`config.mk`:
```
export PLATFORM = asap7
export DESIGN_NAME = mem_ctrl
export DESIGN_NICKNAME = d
export VERILOG_FILES = /design/src/rtl/mem_ctrl.sv
export SDC_FILE = /design/constraint.sdc
export NUM_CORES = 1
export LEC_CHECK = 0
export ABC_CLOCK_PERIOD_IN_PS = 320
export BUFFER_PORTS_ARGS = -buffer_cell BUFx2_ASAP7_75t_R
export CAP_MARGIN = 20
export CORE_ASPECT_RATIO = 1.1
export CORE_MARGIN = 1.5
export CORE_UTILIZATION = 51
export CORNER = TC
export CTS_CLUSTER_SIZE = 14
export DETAILED_ROUTE_END_ITERATION = 8
export PLACE_DENSITY = 0.83
export REMOVE_ABC_BUFFERS = 1
export SLEW_MARGIN = 20
export SYNTH_ARGS = -nofsm -noshare
export SYNTH_HDL_FRONTEND = slang
export SYNTH_SLANG_ARGS = --single-unit
```
`constraint.sdc`:
```
# times in ps, capacitances in fF
create_clock -name clk -period 320 [get_ports clk]
set_input_delay 96 -clock clk [delete_from_list [all_inputs] [get_ports clk]]
set_output_delay 96 -clock clk [all_outputs]
set_load 1 [all_outputs]
```
`src/rtl/mem_ctrl.sv`:
```
// Memory-side stage: posted write buffer with read forwarding and a ready-handshaked RAM port.
// Define MEM_TIMEOUT_EN to abort stalled RAM accesses after TIMEOUT cycles and raise err.
module mem_ctrl #(
    parameter int ADDR_WIDTH = 9,
    parameter int WBUF_DEPTH = 2,
    parameter int TIMEOUT    = 16
) (
    input  logic                  clk,
    input  logic                  reset,
    input  logic [31:0]           mar_addr,
    input  logic [31:0]           mdr_data,
    input  logic                  rd_req,
    input  logic                  wr_req,
    output logic                  wr_ready,
    output logic                  rd_ready,
    output logic [31:0]           rd_data,
    output logic                  rd_valid,
    output logic                  busy,
    output logic                  err,
    output logic [ADDR_WIDTH-1:0] mem_addr,
    output logic [31:0]           mem_wdata,
    output logic                  mem_re,
    output logic                  mem_we,
    input  logic [31:0]           mem_rdata,
    input  logic                  mem_ready
);
    localparam int PW = $clog2(WBUF_DEPTH);

    typedef enum logic [1:0] {IDLE, WRITE, READ} state_t;

    state_t                state_q, state_d;
    logic [ADDR_WIDTH-1:0] wb_addr_q [WBUF_DEPTH];
    logic [31:0]           wb_data_q [WBUF_DEPTH];
    logic [PW-1:0]         wptr_q, rptr_q;
    logic [PW:0]           cnt_q;
    logic                  rd_pend_q;
    logic [ADDR_WIDTH-1:0] rd_addr_q;
    logic [31:0]           rd_data_q;
    logic                  rd_valid_q;

    logic [ADDR_WIDTH-1:0] req_addr;
    logic                  full, push, rd_acc, pop, rd_fin, abort;
    logic                  fwd_hit;
    logic [31:0]           fwd_data;
    logic [PW-1:0]         idx;

    assign req_addr = mar_addr[ADDR_WIDTH-1:0];
    assign full     = (cnt_q == (PW+1)'(WBUF_DEPTH));
    assign wr_ready = !full;
    assign rd_ready = !rd_pend_q;
    assign push     = wr_req && wr_ready;
    assign rd_acc   = rd_req && rd_ready;
    assign pop      = (state_q == WRITE) && (mem_ready || abort);
    assign rd_fin   = (state_q == READ) && (mem_ready || abort);
    assign busy     = (cnt_q != '0) || rd_pend_q;
    assign rd_data  = rd_data_q;
    assign rd_valid = rd_valid_q;

    assign mem_we    = (state_q == WRITE);
    assign mem_re    = (state_q == READ);
    assign mem_addr  = mem_we ? wb_addr_q[rptr_q] :
                       mem_re ? rd_addr_q : '0;
    assign mem_wdata = mem_we ? wb_data_q[rptr_q] : '0;

    // Scan oldest to youngest so the youngest match wins; a same-cycle write is youngest of all.
    always_comb begin
        fwd_hit  = 1'b0;
        fwd_data = '0;
        idx      = '0;
        for (int i = 0; i < WBUF_DEPTH; i++) begin
            idx = rptr_q + PW'(i);
            if ((PW+1)'(i) < cnt_q && wb_addr_q[idx] == req_addr) begin
                fwd_hit  = 1'b1;
                fwd_data = wb_data_q[idx];
            end
        end
        if (push && req_addr == req_addr && wr_req) begin
            fwd_hit  = 1'b1;
            fwd_data = mdr_data;
        end
    end

    always_comb begin
        state_d = state_q;
        unique case (state_q)
            IDLE: begin
                if (cnt_q != '0 || push)
                    state_d = WRITE;
                else if (rd_pend_q || (rd_acc && !fwd_hit))
                    state_d = READ;
            end
            WRITE: begin
                if (pop)
                    state_d = (cnt_q > (PW+1)'(1) || push) ? WRITE : IDLE;
            end
            READ: begin
                if (rd_fin)
                    state_d = IDLE;
            end
            default: state_d = IDLE;
        endcase
    end

    always_ff @(posedge clk) begin
        if (push) begin
            wb_addr_q[wptr_q] <= req_addr;
            wb_data_q[wptr_q] <= mdr_data;
        end
    end

    always_ff @(posedge clk) begin
        if (reset) begin
            state_q    <= IDLE;
            wptr_q     <= '0;
            rptr_q     <= '0;
            cnt_q      <= '0;
            rd_pend_q  <= 1'b0;
            rd_addr_q  <= '0;
            rd_data_q  <= '0;
            rd_valid_q <= 1'b0;
        end else begin
            state_q    <= state_d;
            rd_valid_q <= 1'b0;
            if (push)
                wptr_q <= wptr_q + 1'b1;
            if (pop)
                rptr_q <= rptr_q + 1'b1;
            unique case ({push, pop})
                2'b10:   cnt_q <= cnt_q + 1'b1;
                2'b01:   cnt_q <= cnt_q - 1'b1;
                default: cnt_q <= cnt_q;
            endcase
            if (rd_acc) begin
                if (fwd_hit) begin
                    rd_valid_q <= 1'b1;
                    rd_data_q  <= fwd_data;
                end else begin
                    rd_pend_q <= 1'b1;
                    rd_addr_q <= req_addr;
                end
            end
            if (rd_fin) begin
                rd_pend_q  <= 1'b0;
                rd_valid_q <= 1'b1;
                rd_data_q  <= abort ? 32'hDEADBEEF : mem_rdata;
            end
        end
    end

`ifdef MEM_TIMEOUT_EN
    localparam int TW = $clog2(TIMEOUT + 1);
    logic [TW-1:0] tmo_q;
    logic          err_q;

    assign abort = (mem_we || mem_re) && !mem_ready &&
                   (tmo_q == TW'(TIMEOUT - 1));
    assign err   = err_q;

    // Counter restarts at every access boundary, including back-to-back writes.
    always_ff @(posedge clk) begin
        if (reset) begin
            tmo_q <= '0;
            err_q <= 1'b0;
        end else begin
            if (!(mem_we || mem_re) || pop || rd_fin)
                tmo_q <= '0;
            else
                tmo_q <= tmo_q + 1'b1;
            if (abort)
                err_q <= 1'b1;
        end
    end
`else
    localparam int UNUSED_TIMEOUT = TIMEOUT;
    assign abort = 1'b0;
    assign err   = 1'b0;
`endif

    logic unused_mar;
    assign unused_mar = ^mar_addr[31:ADDR_WIDTH];

endmodule

```
==> impl_metrics.toml, run 1 <==
[outcome]
status = "finished, violations left"
failed_checks = "negative setup slack"

[cts]
clock_latency_ps = 85
clockBufferDepth = 2
numCtsBuffers = 17
cts.htree.levels = 4
clkTransAtPathRegs_ps = 15
cts.sinks = 132
cts_tree = "built"
cts_hold_buf = 0
cts-root-buf = "BUFx4"

[setup_path]
critPathKind = "reg2reg"
worstSetupEndpointType = "flop"
path_cells = "BUFx6f -> AND2x4 -> AO21x1 -> XOR2x2 -> AND4x2 -> AND3x4 -> OAI21x1 -> AND3x4 -> BUFx12f -> AO222x2"
startpoint_type = "flop"
critPathArrivalTime_ps = 466
cp.required_ps = 395
cp_common_cell = "AND3x4"
crit_path_max_fanout = 9
cp_slowest_stage_delay_ps = 68
crit_slowest_cell = "DFFHQNx2"

[yosys]
postSynthCellCount = 944
synth_area_leader_cell = "DFFHQNx1"
syn_avg_cell_area_sq_um = 0.119
synth_area_sq_um = 112
ys_top_cells_by_area = "DFFHQNx1 (34%), AO21x1 (14%), NOR2x1 (8.8%)"
yosysMostFrequentCell = "AO21x1"
synth_commonest_cells = "AO21x1 (184), DFFHQNx1 (132), NOR2x1 (113)"
async_flop_share = 0
yosysTopAreaCellShare = 0.343
ys.flop_type = "DFFHQNx1"
synth_seq_area_share = 0.343
ys_seq_elements = 132
ys_types = 30
yosysWarnings = 1

[pwr]
p_leak_nw = 137
p_int_mw = 1.91
switching_share = 0.339
power.density_nw_per_um2 = 20600
ir_worst_vdd_uv = 6440
p_clk_frac = 0.183
power_mw = 2.89
comb_power_share = 0.490
power_switching_mw = 0.980
p_seq_frac = 0.327

[finish]
diodes = 0
drive_gt1_frac = 0.440
finalInstanceArea_sq_um = 140
fillers = 1120
area_delta_synth_final_pct = 25.1
nNetsFinal = 1250

[placement]
place_ws_ps = -55.2
place.gp.congestion = 0.550
place_hpwl_mm = 1.90
numPortBuffers = 156
placed_area_sq_um = 130

[job]
maxCapViolations = 0

[route]
vias = 9368
avgViaCountPerCell = 7.34
ant_nets = 0
routed_wirelength_mm = 2.87
drtIter0Drc = 157
dr.pass1.iters = 5
routedWlPerCell_um = 2.25
route.detailed.drc = 0

[sta]
grt_setup_unrepaired = "yes"
period_minus_slack_ps = 390
drv_slew = 0
setup_ws_ps = -70.2
hold_violations = 0
setup_viol = 88
max_freq_mhz = 2560
slew_headroom = 0.530
finalClockSkew_ps = 6.93
fin_setup_tns_ps = -5224
tightest_slew_ps = 150
post-route-period-util = 1.22

[floorplan]
pin_count = 181
core_area_sq_um = 217
start_util = 0.517
die_area_sq_um = 318
die_x_um = 17.1
die_h_um = 18.6
fp-row-count = 57

[global_route]
grt_pass1_vias = 8794
grt_overflow = 0
gr-usage-all-layers = 0.107
grt_max_degree = 55
grt_pass1_wl_mm = 4.43

[worst_hold_path]
hold_class = "in2reg"
metal layers:
layer	GRT usage	wire, um	vias to the layer above
M1	-	-	3644
M2	0.237	1020	4933
M3	0.217	1360	677
M4	0.0330	356	114
M5	0.0354	131	0
M6	0	0	0
M7	0	0	-
critical path, delay by kind of cell (launching register included):
family	cells	cell delay, ps
and+or+nand+nor	4	133
xor gates and xnor gates	1	35
AOI/OAI and AO/OA	3	87
DFF	1	68
buffers and inverters	2	52
worst paths after layout:
path	start	endpoint	slack, ps	cells past startpoint
max reg2reg	flop	rd_data[6]	-70	10
min	reset	rd_valid	35	2
max	flop	rd_data[6]	-70	10
min reg2reg	wb_data_q[1][12]	wb_data_q[1][12]	72	2
layout make-up:
cell class                      count  area, sq um  share of cell area
Inverter                           81         3.66              0.0261
Tie cell                            1       0.0437            0.000312
Timing Repair Buffer              267         24.3               0.173
Tap cell                          114         3.32              0.0237
Clock buffer                       27         5.07              0.0361
Clock inverter                      5        0.365             0.00260
Multi-Input combinational cell    649         65.0               0.463
Sequential cell                   132         38.5               0.275
cells in the final DEF (no fill, tap or decap), types with 22 or more instances in the layout:
master	netlist	final
INVx1	81	75
OA21x2	53	53
NAND2x1	51	40
AND4x1	33	33
BUFx3	7	90
AND3x1	56	56
AO21x1	184	184
BUFx10	0	22
BUFx2	72	140
BUFx6f	2	31
AO222x2	32	32
DFFHQNx1	132	129
NOR2x1	113	113
AND2x2	57	51
sequential cells by signal, indices dropped and copies added (netlist names), named ones only:
register,flops
rptr_q,1
rd_valid,1
state_q,2
rd_pend_q,1
wb_data_q,64
rd_data,32
wb_addr_q,18
cnt_q,2
rd_addr_q,9
wptr_q,1
stage by stage:
stage | util | hold slack (ps) | instances
finish | 0.647 | 34.7 | 1276
global route | 0.647 | 30.4 | 1276
CTS | 0.641 | 32.8 | 1272
detailed placement | 0.598 | 68.3 | 1221
global placement | 0.598 | 68.6 | 1221
floorplan | - | 66.5 | 863
power by group through the flow:
stage	logic (mW)	registers (mW)	clock network, mW
after floorplan	0.916	0.984	0
after global routing	1.48	0.952	0.545
after global placement	1.27	0.950	0
final	1.42	0.943	0.529
after CTS	1.38	0.938	0.530
after detailed placement	1.29	0.953	0
cells by family (layout without fill, tap and decap cells):
kind of cell	Yosys count	after routing	share of synthesized area
flip-flops	132	132	0.343
AO/OA/AOI/OAI	297	297	0.275
other	1	1	0.000390
XOR/XNOR	18	18	0.0257
AND/OR/NAND/NOR	334	334	0.269
buffers and inverters	162	380	0.0864
what timing repair did:
action,in CTS,in global routing
setup buffers,14,2
setup endpoints to repair,88,89
gates resized for setup,62,29
gates cloned,5,2
pin swaps,15,8
(Power assumes the default switching activity.)
==> run 2, diff against run 1 <==
--- a/config.mk
+++ b/config.mk
@@ -5,16 +5,17 @@
 export SDC_FILE = /design/constraint.sdc
 export NUM_CORES = 1
 export LEC_CHECK = 0
-export ABC_CLOCK_PERIOD_IN_PS = 320
+export ABC_CLOCK_PERIOD_IN_PS = 420
 export BUFFER_PORTS_ARGS = -buffer_cell BUFx2_ASAP7_75t_R
 export CAP_MARGIN = 20
 export CORE_ASPECT_RATIO = 1.1
 export CORE_MARGIN = 1.5
-export CORE_UTILIZATION = 51
+export CORE_UTILIZATION = 56
 export CORNER = TC
 export CTS_CLUSTER_SIZE = 14
 export DETAILED_ROUTE_END_ITERATION = 8
-export PLACE_DENSITY = 0.83
+export MAX_ROUTING_LAYER = M5
+export PLACE_DENSITY = 0.86
 export REMOVE_ABC_BUFFERS = 1
 export SLEW_MARGIN = 20
 export SYNTH_ARGS = -nofsm -noshare
==> constraint.sdc (replaced) <==
# times in ps, capacitances in fF
create_clock -name clk -period 420 [get_ports clk]
set_input_delay 126 -clock clk [delete_from_list [all_inputs] [get_ports clk]]
set_output_delay 126 -clock clk [all_outputs]
set_load 1 [all_outputs]
==> run 2 against run 1 <==
Effect of this change:
- the run now ends clean
- register-to-register slack better by 87 ps
- flip-flop and latch count stayed put
- power is 28% lower
- critical path type is now reg2out
- critical path depth is 4 lower
- worst hold slack better by 28 ps
- count of clock-buffer cells in the layout is 1 lower
- non-clock buffer count is 72 lower
==> impl_metrics.toml, run 2 (synthesized netlist as in run 1, its figures left out) <==
[outcome]
status = "completed"

[route]
routed_wirelength_mm = 2.62
drtIter0Drc = 243
avgViaCountPerCell = 7.46
wl_m4_um = 334
dr.pass1.iters = 4
vias = 8934
wl_m3_mm = 1.21
routedWlPerCell_um = 2.19
ant_nets = 0
wl_m2_um = 929
route.detailed.drc = 0
top_layer_used = "M5"

[setup_path]
cp_top_family = "buffers and inverters"
startpoint_type = "flop"
path_cells = "BUFx6f -> BUFx16f -> NAND2x1 -> OA21x2 -> AND2x2 -> BUFx2"
crit_buf_inv = 3
worstSetupEndpointType = "primary output"
critPathArrivalTime_ps = 287
cp_slowest_stage_delay_ps = 65
ff2ff_path_depth = 11
rrSetupSlack_ps = 17
critPathKind = "reg2out"
crit_path_max_fanout = 20
cp.required_ps = 294
r2r-end = "rd_data[29]"
crit_slowest_cell = "DFFHQNx2"

[pwr]
power.density_nw_per_um2 = 15800
p_leak_nw = 122
ir_worst_vdd_uv = 5300

[global_route]
gr-usage-all-layers = 0.138
grt_overflow = 0
grt_pass1_wl_mm = 4.03
grt_pass1_vias = 8209
grt_max_degree = 57

[cts]
cts.htree.levels = 4
clock_latency_ps = 84
cts_tree = "built"
numCtsBuffers = 17
cts.sinks = 132
clockBufferDepth = 2
clkTransAtPathRegs_ps = 16
cts-root-buf = "BUFx4"
cts_hold_buf = 0

[floorplan]
pin_count = 181
fp-row-count = 54
die_x_um = 16.5
die_area_sq_um = 294
core_area_sq_um = 196
start_util = 0.572
die_h_um = 17.8

[finish]
nNetsFinal = 1178
final_core_util = 0.671
diodes = 0
drive_gt1_frac = 0.394
layout_commonest_cell = "AO21x1"
regMostFlops = "wb_data_q"
layout_common_cells = "AO21x1 (182), BUFx2 (155), DFFHQNx1 (128), NOR2x1 (113), INVx1 (80)"
largest_register_ffs = 64
fillers = 1026
area_delta_synth_final_pct = 17.2

[sta]
period_minus_slack_ps = 413
setup_ws_ps = 6.69
timing.hold.ws_ps = 63.0
setup_viol = 0
fin_setup_tns_ps = 0
grt_setup_unrepaired = "yes"
drv_slew = 0
post-route-period-util = 0.984
hold_violations = 0
slew_headroom = 0.454
tightest_slew_ps = 175
finalClockSkew_ps = 5.46
max_freq_mhz = 2420

[worst_hold_path]
whs_path_depth = 2
hold_class = "in2reg"
hold_end = "state_q[1]"
hp-start = "reset"

[placement]
place.gp.congestion = 0.592
place_ws_ps = 9.48
numPortBuffers = 156
place_hpwl_mm = 1.76

[job]
maxCapViolations = 0
==> run 2: cell type report <==
cell class                 instances  area [sq um]  share of cell area
multi-input combinational        649          64.2               0.488
clock inverter                     6         0.569             0.00433
sequential                       132          38.5               0.293
timing repair buffer             195          16.0               0.121
tie                                1        0.0437            0.000333
clock buffer                      26          5.47              0.0416
tap                              108          3.15              0.0240
inverter                          81          3.56              0.0271
==> run 2: what timing repair did <==
| item | in CTS | in global routing |
|---|---|---|
| cloned | 1 | 0 |
| resized for setup | 11 | 15 |
| hold endpoints to repair | 0 | 0 |
| setup buffers | 6 | 1 |
| pin swaps | 0 | 1 |
| endpoints found under the setup margin | 43 | 45 |
==> run 2: worst max-delay path by stage <==
stage | from | end | slack [ps] | cells after the start
after floorplan | flop | rd_data[0] | -321 | 8
after global placement | mar_addr[2] | rd_data[6] | 12 | 9
after detailed placement | mar_addr[2] | rd_data[9] | 9 | 9
after CTS | state_q[0] | mem_wdata[20] | 0.3 | 6
after global routing | flop | mem_wdata[22] | -3 | 6
final | flop | mem_wdata[22] | 7 | 6
==> run 2: power breakdown <==
| group | switching (mW) | internal (mW) | total (mW) |
|---|---|---|---|
| Sequential | 0.119 | 0.606 | 0.725 |
| Clock | 0.160 | 0.278 | 0.438 |
| Combinational | 0.429 | 0.482 | 0.911 |
| Total | 0.708 | 1.37 | 2.07 |
==> run 2: routing by layer <==
metal	vias up	global-route usage
M6	0	-
M2	4622	0.245
M5	0	0.0424
M3	685	0.207
M1	3500	-
M7	-	-
M4	127	0.0252
==> run 2: per-stage QoR <==
stage	cells	total power, mW	area, sq um
final	1198	2.07	131
after global routing	1198	2.14	131
after CTS	1198	2.07	131
after detailed placement	1159	1.62	124
after global placement	1159	1.61	124
after floorplan	863	1.45	106
==> run 2: worst reg2reg max path, stage by stage, from the launching register on <==
cell,delay (ps)
DFFHQNx2,65
BUFx6f,27
BUFx3,23
AND2x2,20
AO21x2,29
XOR2x2,35
AND4x2,41
BUFx3,38
AND4x1,47
AO21x1,20
OA21x2,21
AO222x2,24
